`config.mk`:
```
export PLATFORM = ihp-sg13g2
export DESIGN_NAME = i2c_reg_target
export DESIGN_NICKNAME = d
export VERILOG_FILES = /design/src/rtl/i2c_pkg.sv /design/src/rtl/i2c_reg_target_bus_cond.sv /design/src/rtl/i2c_reg_target.sv
export SDC_FILE = /design/constraint.sdc
export NUM_CORES = 1
export LEC_CHECK = 0
export BUFFER_PORTS_ARGS = -buffer_cell sg13g2_buf_2
export CORE_MARGIN = 17
export CORE_UTILIZATION = 35
export CTS_CLUSTER_DIAMETER = 30
export CTS_CLUSTER_SIZE = 6
export DETAILED_ROUTE_END_ITERATION = 16
export PLACE_DENSITY = 0.5
export SLEW_MARGIN = 10
export SYNTH_ARGS = -nofsm -noshare
export SYNTH_HDL_FRONTEND = slang
export SYNTH_HIERARCHICAL = 1
export SYNTH_SLANG_ARGS = --single-unit
```
`constraint.sdc`:
```
create_clock -name clk -period 1.84 [get_ports clk]
set_input_delay 0.368 -clock clk [delete_from_list [all_inputs] [get_ports clk]]
set_output_delay 0.368 -clock clk [all_outputs]
set_load 0.01 [all_outputs]
```
`src/rtl/i2c_pkg.sv`:
```
// Shared types and constants for the I2C register target.
package i2c_pkg;

  typedef enum logic [3:0] {
    IDLE,
    ADDR,
    ADDR_ACK,
    PTR,
    PTR_ACK,
    WDATA,
    WDATA_ACK,
    RDATA,
    RACK,
    WAIT
  } i2c_state_t;

  localparam logic I2C_RW_READ = 1'b1;
  localparam int   BYTE_BITS   = 8;

endpackage

```
`src/rtl/i2c_reg_target_bus_cond.sv`:
```
// Synchronises SDA/SCL into clk and decodes SCL edges and START/STOP conditions.
module i2c_bus_cond (
  input  logic clk,
  input  logic rst_n,
  input  logic sda_i,
  input  logic scl_i,
  output logic scl_rise,
  output logic scl_fall,
  output logic sda_s,
  output logic start,
  output logic stop
);

  logic [1:0] pin_in;
  logic [1:0] pin_s;
  logic [1:0] pin_prev;

  assign pin_in = {scl_i, sda_i};

  // Index 0 is SDA, index 1 is SCL; both reset to the idle-bus level.
  for (genvar gi = 0; gi < 2; gi++) begin : g_sync
    logic [1:0] sync_reg;
    logic       prev_reg;

    always_ff @(posedge clk) begin
      if (!rst_n) begin
        sync_reg <= 2'b11;
        prev_reg <= 1'b1;
      end else begin
        sync_reg <= {sync_reg[0], pin_in[gi]};
        prev_reg <= sync_reg[1];
      end
    end

    assign pin_s[gi]    = sync_reg[1];
    assign pin_prev[gi] = prev_reg;
  end

  assign sda_s    = pin_s[0];
  assign scl_rise = pin_s[1] & ~pin_prev[1];
  assign scl_fall = ~pin_s[1] & pin_prev[1];
  assign start    = pin_s[1] & pin_prev[1] & pin_prev[0] & ~pin_s[0];
  assign stop     = pin_s[1] & pin_prev[1] & ~pin_prev[0] & pin_s[0];

endmodule

```
`src/rtl/i2c_reg_target.sv`:
```
// I2C target exposing NUM_REGS byte registers with pointer addressing,
// auto-incrementing burst writes and reads.
module i2c_reg_target
  import i2c_pkg::*;
#(
  parameter logic [6:0]            ADDRESS   = 7'd69,
  parameter int                    NUM_REGS  = 4,
  parameter logic [NUM_REGS*8-1:0] REG_RESET = '0,
  localparam int                   PTR_W     = $clog2(NUM_REGS)
) (
  input  logic                  clk,
  input  logic                  btn_a,
  input  logic                  sda_i,
  input  logic                  scl_i,
  output logic                  sda_o,
  output logic                  scl_o,
  output logic [NUM_REGS*8-1:0] regs_o,
  output logic                  wr_strobe_o,
  output logic [PTR_W-1:0]      wr_index_o,
  output logic                  busy_o
);

  localparam logic [3:0] LAST_BIT = 4'(BYTE_BITS);

  logic scl_rise, scl_fall, sda_s, start, stop;

  i2c_bus_cond u_bus_cond (
    .clk      (clk),
    .rst_n    (btn_a),
    .sda_i    (sda_i),
    .scl_i    (scl_i),
    .scl_rise (scl_rise),
    .scl_fall (scl_fall),
    .sda_s    (sda_s),
    .start    (start),
    .stop     (stop)
  );

  i2c_state_t       state_reg;
  logic [3:0]       bit_cnt_reg;
  logic [7:0]       shift_reg;
  logic [PTR_W-1:0] ptr_reg;
  logic             rw_reg;
  logic [7:0]       regs_reg [NUM_REGS];

  function automatic logic [PTR_W-1:0] ptr_next(input logic [PTR_W-1:0] p);
    return (int'(p) == NUM_REGS - 1) ? '0 : p + PTR_W'(1);
  endfunction

  always_ff @(posedge clk) begin
    if (!btn_a) begin
      state_reg   <= IDLE;
      bit_cnt_reg <= '0;
      shift_reg   <= '0;
      ptr_reg     <= '0;
      rw_reg      <= 1'b0;
      sda_o       <= 1'b0;
      wr_strobe_o <= 1'b0;
      wr_index_o  <= '0;
      for (int i = 0; i < NUM_REGS; i++) regs_reg[i] <= REG_RESET[8*i +: 8];
    end else begin
      wr_strobe_o <= 1'b0;
      if (start) begin
        state_reg   <= ADDR;
        bit_cnt_reg <= '0;
        sda_o       <= 1'b0;
      end else if (stop) begin
        state_reg <= IDLE;
        sda_o     <= 1'b0;
      end else begin
        // Receive states share one shifter; the byte is acted on at the 8th SCL fall.
        if (scl_rise && (state_reg == ADDR || state_reg == PTR || state_reg == WDATA)
            && bit_cnt_reg != LAST_BIT) begin
          shift_reg   <= {shift_reg[6:0], sda_s};
          bit_cnt_reg <= bit_cnt_reg + 4'd1;
        end
        case (state_reg)
          ADDR: if (scl_fall && bit_cnt_reg == LAST_BIT) begin
            rw_reg <= shift_reg[0];
            if (shift_reg[7:1] == ADDRESS) begin
              sda_o     <= 1'b1;
              state_reg <= ADDR_ACK;
            end else begin
              sda_o     <= 1'b0;
              state_reg <= WAIT;
            end
          end
          ADDR_ACK: if (scl_fall) begin
            if (rw_reg == I2C_RW_READ) begin
              sda_o       <= ~regs_reg[ptr_reg][7];
              shift_reg   <= {regs_reg[ptr_reg][6:0], 1'b0};
              bit_cnt_reg <= 4'd1;
              state_reg   <= RDATA;
            end else begin
              sda_o       <= 1'b0;
              bit_cnt_reg <= '0;
              state_reg   <= PTR;
            end
          end
          PTR: if (scl_fall && bit_cnt_reg == LAST_BIT) begin
            if (int'(shift_reg) < NUM_REGS) begin
              ptr_reg   <= shift_reg[PTR_W-1:0];
              sda_o     <= 1'b1;
              state_reg <= PTR_ACK;
            end else begin
              sda_o     <= 1'b0;
              state_reg <= WAIT;
            end
          end
          PTR_ACK, WDATA_ACK: if (scl_fall) begin
            sda_o       <= 1'b0;
            bit_cnt_reg <= '0;
            state_reg   <= WDATA;
          end
          WDATA: if (scl_fall && bit_cnt_reg == LAST_BIT) begin
            regs_reg[ptr_reg] <= shift_reg;
            wr_strobe_o       <= 1'b1;
            wr_index_o        <= ptr_reg;
            ptr_reg           <= ptr_next(ptr_reg);
            sda_o             <= 1'b1;
            state_reg         <= WDATA_ACK;
          end
          RDATA: if (scl_fall) begin
            if (bit_cnt_reg == LAST_BIT) begin
              sda_o     <= 1'b0;
              state_reg <= RACK;
            end else begin
              sda_o       <= ~shift_reg[7];
              shift_reg   <= {shift_reg[6:0], 1'b0};
              bit_cnt_reg <= bit_cnt_reg + 4'd1;
            end
          end
          RACK: begin
            if (scl_rise) begin
              if (!sda_s) ptr_reg <= ptr_next(ptr_reg);
              else        state_reg <= WAIT;
            end else if (scl_fall) begin
              sda_o       <= ~regs_reg[ptr_reg][7];
              shift_reg   <= {regs_reg[ptr_reg][6:0], 1'b0};
              bit_cnt_reg <= 4'd1;
              state_reg   <= RDATA;
            end
          end
          default: sda_o <= 1'b0;
        endcase
      end
    end
  end

  for (genvar gi = 0; gi < NUM_REGS; gi++) begin : g_regs
    assign regs_o[8*gi +: 8] = regs_reg[gi];
  end

  assign scl_o  = 1'b0;
  assign busy_o = !(state_reg == IDLE || state_reg == ADDR || state_reg == WAIT);

endmodule

```
`ihp-sg13g2_excerpts/config.mk`:
```
# Some lines of ihp-sg13g2/config.mk
# The design's config.mk overrides what is set with ?=.
export DONT_USE_CELLS += \
sg13g2_lgcp_1 \
sg13g2_sighold \
sg13g2_slgcp_1 \
sg13g2_dfrbp_2
export MIN_ROUTING_LAYER    ?= Metal2
export MAX_ROUTING_LAYER    ?= Metal5
```
`ihp-sg13g2_excerpts/tech.lef`:
```
# Some lines of ihp-sg13g2/lef/sg13g2_tech.lef
LAYER Metal1
  TYPE ROUTING ;
  DIRECTION HORIZONTAL ;
  PITCH 0.42 ;
  WIDTH 0.16 ;
END Metal1
LAYER Metal2
  TYPE ROUTING ;
  DIRECTION VERTICAL ;
  PITCH 0.48 ;
  WIDTH 0.20 ;
END Metal2
LAYER Metal3
  TYPE ROUTING ;
  DIRECTION HORIZONTAL ;
  PITCH 0.42 ;
  WIDTH 0.20 ;
END Metal3
LAYER Metal4
  TYPE ROUTING ;
  DIRECTION VERTICAL ;
  PITCH 0.48 ;
  WIDTH 0.20 ;
END Metal4
LAYER Metal5
  TYPE ROUTING ;
  DIRECTION HORIZONTAL ;
  PITCH 0.42 ;
  WIDTH 0.20 ;
END Metal5
# Some lines of ihp-sg13g2/lef/sg13g2_stdcell.lef
SITE CoreSite
  CLASS CORE ;
  SIZE 0.48 BY 3.78 ;
END CoreSite
```
`ihp-sg13g2_excerpts/setRC.tcl`:
```
# Some lines of ihp-sg13g2/setRC.tcl
# kohm/um and pF/um, for estimates until the routed wires are extracted.
set_layer_rc -layer Metal2 -resistance 2.53519E-03 -capacitance 1.69121E-04
set_layer_rc -layer Metal3 -resistance 1.54329E-03 -capacitance 1.82832E-04
set_layer_rc -layer Metal4 -resistance 6.31424E-04 -capacitance 1.66454E-04
set_layer_rc -layer Metal5 -resistance 6.84051E-04 -capacitance 8.57431E-05
set_wire_rc -signal -resistance 2.07259E-03 -capacitance 1.73072E-04
set_wire_rc -clock -resistance 2.48603E-03 -capacitance 1.44812E-04
```
`ihp-sg13g2_excerpts/cells.lib`:
```
/* Parts of the Liberty data used for synthesis and timing (excerpt, values as in the source). It
   holds, for a selection of cell families, the type with the most total area after synthesis of run
   1. Some cells of the worst setup path after synthesis of run 1 are included. Some of that path's
   arcs have their delay table, in full. Of an arc's conditions, only those that set its delay on
   the path are kept. Other cells, attributes and tables are omitted. */
/* ihp-sg13g2/lib/sg13g2_stdcell_typ_1p20V_25C.lib */
library (sg13g2_stdcell_typ_1p20V_25C) {
  delay_model : table_lookup;
  capacitive_load_unit (1,pf);
  leakage_power_unit : "1pW";
  time_unit : "1ns";
  voltage_unit : "1V";
  nom_temperature : 25;
  nom_voltage : 1.2;
  operating_conditions (sg13g2_stdcell_typ_1p20V_25C) {
    process : 1;
    temperature : 25;
    voltage : 1.2;
  }
  lu_table_template (TIMING_DELAY_7x7ds1) {
    variable_1 : input_net_transition;
    variable_2 : total_output_net_capacitance;
  }
  cell (sg13g2_a221oi_1) {
    area : 14.5152;
    cell_leakage_power : 157.856;
    pin (Y) {
      direction : "output";
      function : "!((A1*A2)+(B1*B2)+C1)";
    }
    pin (A1) {
      direction : "input";
      capacitance : 0.00296655;
      rise_capacitance : 0.00294125;
      fall_capacitance : 0.00299185;
    }
    pin (A2) {
      direction : "input";
      capacitance : 0.00300247;
      rise_capacitance : 0.00305076;
      fall_capacitance : 0.00295419;
    }
    pin (B1) {
      direction : "input";
      capacitance : 0.00292453;
      rise_capacitance : 0.00291621;
      fall_capacitance : 0.00293285;
    }
    pin (B2) {
      direction : "input";
      capacitance : 0.00302059;
      rise_capacitance : 0.00308525;
      fall_capacitance : 0.00295594;
    }
    pin (C1) {
      direction : "input";
      capacitance : 0.0028559;
      rise_capacitance : 0.00293337;
      fall_capacitance : 0.00277843;
    }
  }
  cell (sg13g2_buf_16) {
    area : 45.36;
    pin (X) {
      direction : "output";
      function : "A";
      timing () {
        related_pin : "A";
        timing_sense : positive_unate;
        timing_type : combinational;
        cell_rise (TIMING_DELAY_7x7ds1) {
          index_1 ("0.0186, 0.0966, 0.174, 0.3294, 0.6408, 1.263, 2.5074");
          index_2 ("0.001, 0.3744, 0.624, 1.0368, 1.728, 2.88, 4.8");
          values ( \
            "0.0559696, 0.129942, 0.174003, 0.246122, 0.366899, 0.567565, 0.901839", \
            "0.09361, 0.168776, 0.212744, 0.284899, 0.405533, 0.606663, 0.940961", \
            "0.118026, 0.195208, 0.238981, 0.311206, 0.431669, 0.632459, 0.966917", \
            "0.153532, 0.234971, 0.278392, 0.350112, 0.470125, 0.670778, 1.00496", \
            "0.20233, 0.294003, 0.336776, 0.408536, 0.527923, 0.72739, 1.06152", \
            "0.267844, 0.375442, 0.419163, 0.490642, 0.60992, 0.808407, 1.14129", \
            "0.357741, 0.487835, 0.534002, 0.609052, 0.728364, 0.926306, 1.25873" \
          );
        }
      }
    }
    pin (A) {
      direction : "input";
      capacitance : 0.0170499;
      rise_capacitance : 0.0173358;
      fall_capacitance : 0.016764;
    }
  }
  cell (sg13g2_dfrbpq_1) {
    area : 48.9888;
    cell_leakage_power : 510.516;
    pin (Q) {
      direction : "output";
      function : "IQ";
    }
    pin (CLK) {
      direction : "input";
      capacitance : 0.00276968;
      rise_capacitance : 0.00296935;
      fall_capacitance : 0.00253673;
    }
    pin (D) {
      direction : "input";
      capacitance : 0.00141962;
      rise_capacitance : 0.00140953;
      fall_capacitance : 0.00142972;
    }
    pin (RESET_B) {
      direction : "input";
      capacitance : 0.00508666;
      rise_capacitance : 0.00509659;
      fall_capacitance : 0.00507838;
    }
    ff (IQ,IQN) {
      clear : "RESET_B'";
      clocked_on : "CLK";
      next_state : "D";
    }
  }
  cell (sg13g2_nand2_1) {
    area : 7.2576;
    cell_leakage_power : 81.2456;
    pin (Y) {
      direction : "output";
      function : "!(A*B)";
      timing () {
        related_pin : "B";
        timing_sense : negative_unate;
        timing_type : combinational;
        cell_fall (TIMING_DELAY_7x7ds1) {
          index_1 ("0.0186, 0.0966, 0.174, 0.3294, 0.6408, 1.263, 2.5074");
          index_2 ("0.001, 0.0234, 0.039, 0.0648, 0.108, 0.18, 0.3");
          values ( \
            "0.0350609, 0.128175, 0.191859, 0.297118, 0.473446, 0.766725, 1.25585", \
            "0.0596944, 0.16506, 0.229528, 0.335047, 0.5114, 0.805367, 1.2942", \
            "0.0739712, 0.196359, 0.264002, 0.370969, 0.547623, 0.84148, 1.33094", \
            "0.0923331, 0.247586, 0.323694, 0.43819, 0.618674, 0.913244, 1.40263", \
            "0.116725, 0.327295, 0.421046, 0.55329, 0.750662, 1.05624, 1.54838", \
            "0.151386, 0.445147, 0.56843, 0.735453, 0.970356, 1.31214, 1.83084", \
            "0.202186, 0.606791, 0.781096, 1.00635, 1.30755, 1.72415, 2.31785" \
          );
        }
      }
    }
    pin (A) {
      direction : "input";
      capacitance : 0.00288593;
      rise_capacitance : 0.00292764;
      fall_capacitance : 0.00284422;
    }
    pin (B) {
      direction : "input";
      capacitance : 0.00297812;
      rise_capacitance : 0.00309603;
      fall_capacitance : 0.0028602;
    }
  }
  cell (sg13g2_o21ai_1) {
    area : 9.072;
    cell_leakage_power : 126.64;
    pin (Y) {
      direction : "output";
      function : "!((A1+A2)*B1)";
      timing () {
        related_pin : "B1";
        timing_sense : negative_unate;
        timing_type : combinational;
        when : "(!A1 * A2)";
        cell_rise (TIMING_DELAY_7x7ds1) {
          index_1 ("0.0186, 0.0966, 0.174, 0.3294, 0.6408, 1.263, 2.5074");
          index_2 ("0.001, 0.0234, 0.039, 0.0648, 0.108, 0.18, 0.3");
          values ( \
            "0.0262113, 0.103863, 0.156151, 0.242507, 0.386914, 0.627693, 1.0289", \
            "0.049992, 0.147256, 0.200681, 0.287231, 0.43188, 0.672791, 1.0747", \
            "0.0625123, 0.18345, 0.241251, 0.329751, 0.474512, 0.715363, 1.11694", \
            "0.0802571, 0.241576, 0.311932, 0.411152, 0.56194, 0.803997, 1.20556", \
            "0.103777, 0.328262, 0.421662, 0.547293, 0.722422, 0.979961, 1.38616", \
            "0.13537, 0.446501, 0.576663, 0.744918, 0.972709, 1.28196, 1.72688", \
            "0.176977, 0.604649, 0.788552, 1.02673, 1.33513, 1.7471, 2.29607" \
          );
        }
      }
    }
    pin (A1) {
      direction : "input";
      capacitance : 0.00337155;
      rise_capacitance : 0.00346418;
      fall_capacitance : 0.00327892;
    }
    pin (A2) {
      direction : "input";
      capacitance : 0.0033406;
      rise_capacitance : 0.00352754;
      fall_capacitance : 0.00315366;
    }
    pin (B1) {
      direction : "input";
      capacitance : 0.00320963;
      rise_capacitance : 0.00329962;
      fall_capacitance : 0.00311964;
    }
  }
}
```
The excerpt's cells in the synthesized netlist of run 1
- cells by type (cell type ; count ; area of all instances (µm²)):
    dfrbpq_1 ; 63 ; 3086.3
    o21ai_1 ; 55 ; 499.0
    nand2_1 ; 57 ; 413.7
    a221oi_1 ; 23 ; 333.8
    buf_16 ; 2 ; 90.7
    other types (36) ; 256 ; 2897.4
    all cells ; 456 ; 7320.9

Worst setup path after synthesis of run 1, arc by arc
OpenSTA, ideal clock, no wires.
- path type: reg-to-reg
- launch clock arrival: 0.0000 ns
- arcs (cell type ; arc ; transitions ; input slew (ns) ; fanout ; load capacitance (pF) ; arc delay (ns) ; arrival at the output (ns)):
    dfrbpq_1 ; CLK to Q ; rise to fall ; 0.0000 ; 5 ; 0.0167 ; 0.1836 ; 0.1836
    inv_1 ; A to Y ; fall to rise ; 0.0594 ; 2 ; 0.0087 ; 0.0569 ; 0.2405
    nor3_2 ; B to Y ; rise to fall ; 0.0503 ; 1 ; 0.0084 ; 0.0469 ; 0.2874
    buf_8 ; A to X ; fall to fall ; 0.0338 ; 6 ; 0.0167 ; 0.0758 ; 0.3632
    or2_1 ; A to X ; fall to fall ; 0.0224 ; 1 ; 0.0036 ; 0.1015 ; 0.4647
    buf_4 ; A to X ; fall to fall ; 0.0298 ; 8 ; 0.0243 ; 0.0840 ; 0.5487
    nor4_2 ; A to Y ; fall to rise ; 0.0336 ; 8 ; 0.0235 ; 0.2514 ; 0.8002
    and4_1 ; C to X ; rise to rise ; 0.2584 ; 1 ; 0.0087 ; 0.2337 ; 1.0339
    buf_8 ; A to X ; rise to rise ; 0.0637 ; 7 ; 0.0359 ; 0.0915 ; 1.1254
    buf_16 ; A to X ; rise to rise ; 0.0331 ; 10 ; 0.0340 ; 0.0695 ; 1.1950
    nand2_1 ; B to Y ; rise to fall ; 0.0231 ; 1 ; 0.0031 ; 0.0454 ; 1.2403
    o21ai_1 ; B1 to Y ; fall to rise ; 0.0350 ; 1 ; 0.0014 ; 0.0327 ; 1.2730
- data arrival time: 1.2730 ns
- data required time: 1.7133 ns
- setup slack: 0.4403 ns

==> metrics.md, run 1 <==
| Metric | Value |
|---|---|
| Status | `finished, violations left` |
| Failing checks | `max-fanout violations` |
| Slowest cell on the critical path | `sg13g2_a221oi_1` |
| Number of input and output port buffers inserted | `40` |
| RSZ-0062 raised after global routing | `no` |
| Via count of the first global-routing pass | `3,673` |
| Share of layout cells above drive strength 1 | `13.3%` |
| Detailed-route via count | `3,580` |
| Combined buffer and inverter count along the critical path | `1` |
| Root buf cell | `sg13g2_buf_8` |
| Uppermost metal layer occupied by signal nets | `Metal4` |
| Chip Width | `179 um` |
| Type of the most critical hold path | `input port to flip-flop` |
| Tap Count | `0` |
| Die height | `179 um` |
| Switching power | `1.04 mW` |
| Source of the worst hold timing path | `scl_i` |
| Clock share of power | `39.5%` |
| CP Capture Type | `flip-flop` |
| Critical path peak fanout | `7` |
| Num ports | `42` |
| Path depth of the worst reg2reg path | `6` |
| Leading cell type by number of instances after synthesis | `sg13g2_dfrbpq_1` |
| Count of unresolved DRC violations after routing | `0` |
| Timing-limited maximum frequency | `608 MHz` |
| Final core occ | `42.5%` |
| Clk buf depth | `2` |
| Pin count of the biggest net entering global routing | `17` |
| Antenna violations before repair | `0` |
| Worst-skew pair later-pin latency | `290 ps` |
| Clk sink count | `63` |
| Growth of design area from synthesis to finish | `16.8%` |
| Final weighted congestion in routability-driven placement | `0.494` |
| Final Cycle Share | `89.4%` |
| Crit Path Class | `flip-flop to flip-flop` |
| Placeable Area | `0.0201 mm2` |
| Clock tree skew after final layout | `3.95 ps` |
| Count of hold buffers inserted by post-cts repair | `0` |
| Post-CTS setup buffers | `0` |
| Metal4 WL | `316 um` |
| R2R Path Start | `u_bus_cond/g_sync[1].sync_reg[1]` |
| Detail-routed net length per standard cell | `26.7 um` |
| Synthesis-stage register bit count | `63` |
| Starting utilization of the core area | `36.4%` |
| Setup-violating endpoint count in the final report | `0` |
| Maximum single-stage delay on the critical path | `330 ps` |
| Synth top area cells | `sg13g2_dfrbpq_1 (42%), sg13g2_o21ai_1 (6.8%), sg13g2_nand2_1 (5.7%)` |
| Sum of overflow across all layers after global routing | `0` |
| Distinct cell type count of the synthesized netlist | `41` |
| Endpoint with the worst hold slack | `u_bus_cond/g_sync[1].sync_reg[0]` |
| Final number of max-transition violations | `0` |
| Sequential share of power | `43.4%` |
| Worst reg2reg path endpoint | `ptr_reg[0]` |
| Full die area | `0.0319 mm2` |
| DPL Wire Length | `12,000 um` |
| Cells traversed along the worst timing path | `nor2b_1, inv_1, or4_1, a221oi_1, mux2_2, a21oi_2` |
| PwrDens | `533 mW/mm2` |
| Kind of start point of the critical path | `flip-flop` |
| Required time of the critical path | `2010 ps` |
| Metal3 WL | `7480 um` |
| Post-Syn Area per Cell | `16.1 um2` |
| Clock tree from TritonCTS | `done` |
| Internal Power | `3.52 mW` |
| 1st-iter DRT viols | `154` |
| Maximum capacitance violations | `0` |
| Fillcell total | `1,286` |
| Number of endpoints with negative hold slack in the final report | `0` |
| Maximum vdd ir drop | `6.66 mV` |
| Worst path top cell family by delay | `simple AND/OR/NAND/NOR gates` |
| Leak | `758 nW` |
| Final critical delay including setup and external delays | `1640 ps` |
| Clock buffers created by TritonCTS | `17` |
| First-pass GRT wire length | `24,100 um` |
| Number of nets still failing antenna checks after routing | `0` |
| Post-synthesis cell area | `0.00732 mm2` |
| Portion of total power attributed to combinational logic | `17.1%` |
| Cell count after synthesis | `456` |
| Sequential-to-total area share from yosys stat | `42.2%` |
| Setup total negative slack | `0 ps` |
| Hold path cells | `2` |
| PnR Total Power | `4.56 mW` |
| Max transition margin | `82.1%` |
| Clock transition time at the flip-flop clock pins of the worst setup and hold paths | `30 ps` |
| Flip-flop count of the largest register after layout | `32` |
| Yosys top cell area share | `42.2%` |
| Antenna fix cells | `0` |
| Actual slew at the worst max-slew pin | `449 ps` |
| Commonest cells in the netlist | `sg13g2_dfrbpq_1 (63), sg13g2_nand2_1 (57), sg13g2_o21ai_1 (55)` |
| Most common flop cell mapped by yosys | `sg13g2_dfrbpq_1` |
| Register-to-Register Setup Slack | `200 ps` |
| Final Routed Wirelength | `15,200 um` |
| Fin nets | `575` |
| Synth warnings | `4` |
| Total GRT Usage | `6.66%` |
| Pins over their fanout limit | `1` |
| Largest area contributor in the netlist | `sg13g2_dfrbpq_1` |
| Cts repair resizes | `0` |
| Number of optimization iterations in the first detailed-route pass | `4` |
| Data arrival at the endpoint of the critical path | `1810 ps` |
| Routed vias/inst | `6.28` |
| Total routed wire length on the Metal2 layer | `7440 um` |
| Placement row count | `37` |
| CTS HTree Levels | `4` |
| Switching part of the total | `22.8%` |
layout make-up:
class / count / area, um2 / share of cell area, %
Inverter: 20 / 114 / 1.34
Clock inverter: 1 / 5.44 / 0.0637
Timing Repair Buffer: 86 / 715 / 8.36
Sequential cell: 63 / 3090 / 36.1
Multi-Input combinational cell: 319 / 3420 / 40.0
Tie cell: 64 / 464 / 5.43
Clock buffer: 17 / 749 / 8.76
cells by family (layout without fill, tap and decap cells):
group           count (synthesis)  in the layout  synth area share [%]
xor+xnor                        1              1                 0.198
simple gates                  182            182                  22.8
compound gates                118            118                  17.0
other cells                     3             64                 0.297
buf+inv                        71            124                  10.9
mux                            18             18                  6.69
flops                          63             63                  42.2
metal layers:
metal,vias up,track usage [%]
Metal5,-,0
Metal4,0,0
Metal3,72,11.5
Metal2,1664,15.5
Metal1,1844,-
placed cells by master, fill, tap and decap left out, types with 3 or more instances in the layout:
master,instances
sg13g2_mux2_1,8
sg13g2_buf_2,42
sg13g2_nor2_1,10
sg13g2_and3_1,4
sg13g2_inv_2,3
sg13g2_nand4_1,6
sg13g2_inv_1,18
sg13g2_a21o_1,9
sg13g2_nand2b_1,12
sg13g2_nor4_1,4
sg13g2_a221oi_1,23
sg13g2_and4_1,3
sg13g2_nor3_1,16
sg13g2_nor2b_1,11
sg13g2_buf_16,16
sg13g2_dfrbpq_1,63
sg13g2_or4_1,3
sg13g2_mux4_1,8
sg13g2_or2_1,5
sg13g2_buf_1,42
sg13g2_a22oi_1,6
sg13g2_nand2_1,57
sg13g2_a21oi_1,24
sg13g2_nand3_1,30
sg13g2_o21ai_1,55
sg13g2_and2_1,8
sg13g2_nand3b_1,3
sg13g2_tiehi,63
power by group through the flow:
stage               Sequential [mW]  Clock (mW)  Combinational (mW)
floorplan                      1.95           0               0.666
global placement               1.99           0               0.780
detailed placement             1.99           0               0.770
CTS                            1.98        1.84               0.774
global route                   1.99        1.90               0.866
finish                         1.98        1.80               0.781
worst reg2reg max path, delay by kind of cell, from the launching register on:
| kind | cells | stage delay, ps |
|---|---|---|
| compound gates | 2 | 390 |
| buf+inv | 1 | 130 |
| flops | 1 | 210 |
| mux | 1 | 260 |
| simple gates | 2 | 530 |
worst max path at each step:
stage	slack (ps)	startpoint	endpoint	cells past startpoint
detailed placement	190	u_bus_cond/g_sync[0].sync_reg[1]	regs_reg[3][4]	8
CTS	190	u_bus_cond/g_sync[0].sync_reg[1]	regs_reg[3][3]	7
finish	200	u_bus_cond/g_sync[1].sync_reg[1]	ptr_reg[0]	6
global placement	220	u_bus_cond/g_sync[1].sync_reg[1]	ptr_reg[0]	6
global route	30	u_bus_cond/g_sync[0].sync_reg[1]	regs_reg[3][2]	7
floorplan	440	u_bus_cond/g_sync[0].sync_reg[1]	regs_reg[0][6]	11
metrics by stage:
step	hold slack [ps]	instance area, um2	worst slack (ps)	cells
after CTS	228	8550	186	570
after detailed placement	256	7800	188	552
after floorplan	252	7760	440	517
final	239	8550	195	570
after global routing	233	8550	26.4	570
after global placement	256	7800	218	552
Power figures use the tool's default switching activity.
==> run 2, diff against run 1 <==
Clock period 1.84 ns to 1.8 ns, I/O delays scaled along.
==> run 2 against run 1 <==
The run still ends with max-fanout violations unresolved; sequential share of layout area hardly changed; clock skew about the same; via count is essentially flat; core utilization about the same; worst hold slack worse by 7.0 ps; maximum frequency is 4.2% higher; count of clock-buffer cells in the layout did not move; routed wire length rose by 3.0%; largest power group unchanged.
==> metrics.md, run 2 (synthesis gave the netlist of run 1 again) <==
| Metric | Value |
|---|---|
| Type of the most critical hold path | `input port to flip-flop` |
| Gr busiest metal | `Metal2` |
| Placeable Area | `0.0201 mm2` |
| Worst reg2reg path endpoint | `regs_reg[2][6]` |
| Path depth of the worst reg2reg path | `8` |
| Starting utilization of the core area | `36.4%` |
| Count of non-filler cells in the finished layout | `572` |
| Clk buf depth | `2` |
| Via count of the first global-routing pass | `3,718` |
| Clock transition time at the flip-flop clock pins of the worst setup and hold paths | `30 ps` |
| Final number of max-transition violations | `0` |
| CTS HTree Levels | `4` |
| Smallest hold slack | `233 ps` |
| Cells traversed along the worst timing path | `inv_1, nor3_2, or2_1, nor4_2, nand4_1, buf_1, nand3_1, o21ai_1` |
| Final standard cell area without fillers | `0.00856 mm2` |
| Register-to-Register Setup Slack | `220 ps` |
| Source of the worst hold timing path | `sda_i` |
| Highest-count cells in the layout ignoring fill and taps | `sg13g2_dfrbpq_1 (63), sg13g2_tiehi (63), sg13g2_nand2_1 (57)` |
| Area after DPL | `0.00780 mm2` |
| Maximum capacitance violations | `0` |
| Sum of overflow across all layers after global routing | `0` |
| Clock share of power | `39.5%` |
| Pin count of the biggest net entering global routing | `17` |
| Kind of start point of the critical path | `flip-flop` |
| Fillcell total | `1,289` |
| Cts repair resizes | `0` |
| Detail-routed net length per standard cell | `27.4 um` |
| Setup total negative slack | `0 ps` |
| Metal3 WL | `7650 um` |
| Switching part of the total | `23.0%` |
| Sequential share of power | `43.0%` |
| Pins over their fanout limit | `1` |
| Final critical delay including setup and external delays | `1580 ps` |
| Crit Path Class | `flip-flop to flip-flop` |
| Switching power | `1.08 mW` |
| Internal Power | `3.61 mW` |
| Metal3 track utilization from global routing | `11.9%` |
| CP Capture Type | `flip-flop` |
| Worst-skew pair later-pin latency | `290 ps` |
| Worst path top cell family by delay | `simple AND/OR/NAND/NOR gates` |
| Flip-flop count of the largest register after layout | `32` |
| RSZ-0062 raised after global routing | `no` |
| R2R Path Start | `u_bus_cond/g_sync[0].sync_reg[1]` |
| Die height | `179 um` |
| Share of layout cells above drive strength 1 | `13.1%` |
| PwrDens | `548 mW/mm2` |
| Post-CTS setup buffers | `0` |
| Maximum vdd ir drop | `5.92 mV` |
| Total GRT Usage | `6.87%` |
| First-pass GRT wire length | `24,600 um` |
| Metal4 WL | `284 um` |
| Chip Width | `179 um` |
| Antenna violations before repair | `0` |
| Portion of total power attributed to combinational logic | `17.5%` |
| Maximum single-stage delay on the critical path | `350 ps` |
| Max transition margin | `81.0%` |
| Number of nets still failing antenna checks after routing | `0` |
| Slowest cell on the critical path | `sg13g2_nand4_1` |
| Count of unresolved DRC violations after routing | `0` |
| Actual slew at the worst max-slew pin | `476 ps` |
| Combined buffer and inverter count along the critical path | `2` |
| Clock tree skew after final layout | `3.89 ps` |
| Number of endpoints with negative hold slack in the final report | `0` |
| Clk sink count | `63` |
| Full die area | `0.0319 mm2` |
| Number of optimization iterations in the first detailed-route pass | `4` |
| Number of input and output port buffers inserted | `40` |
| Detailed-route via count | `3,577` |
| Growth of design area from synthesis to finish | `16.9%` |
| Num ports | `42` |
| Critical path peak fanout | `8` |
| 1st-iter DRT viols | `165` |
| Clock tree from TritonCTS | `done` |
| Final Routed Wirelength | `15,700 um` |
| Placement row count | `37` |
| Leak | `756 nW` |
| Total routed wire length on the Metal2 layer | `7750 um` |
| Tap Count | `0` |
| Setup-violating endpoint count in the final report | `0` |
| Required time of the critical path | `1970 ps` |
| Count of hold buffers inserted by post-cts repair | `0` |
| Endpoint with the worst hold slack | `u_bus_cond/g_sync[0].sync_reg[0]` |
| DPL Wire Length | `12,200 um` |
| Final core occ | `42.5%` |
| Final weighted congestion in routability-driven placement | `0.503` |
| Timing-limited maximum frequency | `633 MHz` |
| Cell Count Post-Placement | `554` |
| Hold path cells | `2` |
| Metal2 routing resource usage after global routing | `16.0%` |
| Status | `finished, violations left` |
| Fin nets | `577` |
| Clock buffers created by TritonCTS | `17` |
| Antenna fix cells | `0` |
| Root buf cell | `sg13g2_buf_8` |
| Final Cycle Share | `87.7%` |
| Metal4 track utilization from global routing | `0%` |
| Data arrival at the endpoint of the critical path | `1750 ps` |
| Routed vias/inst | `6.25` |
| Failing checks | `max-fanout violations` |
run 2: changes by cell type in the layout (fill, tap and decap cells not counted), sizes merged:
cell  before  now
buf      103  105
run 2: how the worst max path moves through the flow:
stage / end / slack (ps) / depth (start not counted) / startpoint
after floorplan: regs_reg[0][6] / 400 / 11 / u_bus_cond/g_sync[0].sync_reg[1]
after global placement: regs_reg[2][6] / 200 / 8 / u_bus_cond/g_sync[0].sync_reg[1]
after detailed placement: regs_reg[2][1] / 170 / 8 / u_bus_cond/g_sync[0].sync_reg[1]
after CTS: regs_reg[2][6] / 170 / 8 / u_bus_cond/g_sync[0].sync_reg[1]
after global routing: regs_reg[2][1] / 9 / 8 / u_bus_cond/g_sync[0].sync_reg[1]
final: regs_reg[2][6] / 220 / 8 / u_bus_cond/g_sync[0].sync_reg[1]
run 2: power groups by stage:
stage                     logic (mW)  registers, mW  clock network, mW
after floorplan                0.681           1.99                  0
after global placement         0.814           2.03                  0
after detailed placement       0.807           2.03                  0
after CTS                      0.811           2.02               1.89
after global routing           0.914           2.02               1.94
final                          0.822           2.02               1.85
run 2: area by class of cell:
cell class	count	area [um2]	area share [%]
clock buffers	17	749	8.76
clock inverters	1	5.44	0.0636
inverters	20	114	1.34
multi-input cells	319	3420	39.9
flip-flops and latches	63	3090	36.1
tie cells	64	464	5.43
repair buffers	88	722	8.44
run 2: per-layer routing:
metal	part of all wire (%)	up-vias
Metal5	0.13	-
Metal4	1.8	2
Metal3	49	75
Metal2	49	1655
Metal1	-	1845
run 2: through the flow:
step                power, mW  setup WS (ps)
floorplan                2.67            400
global placement         2.84            204
detailed placement       2.84            169
CTS                      4.71            166
global route             4.88           8.93
finish                   4.69            221
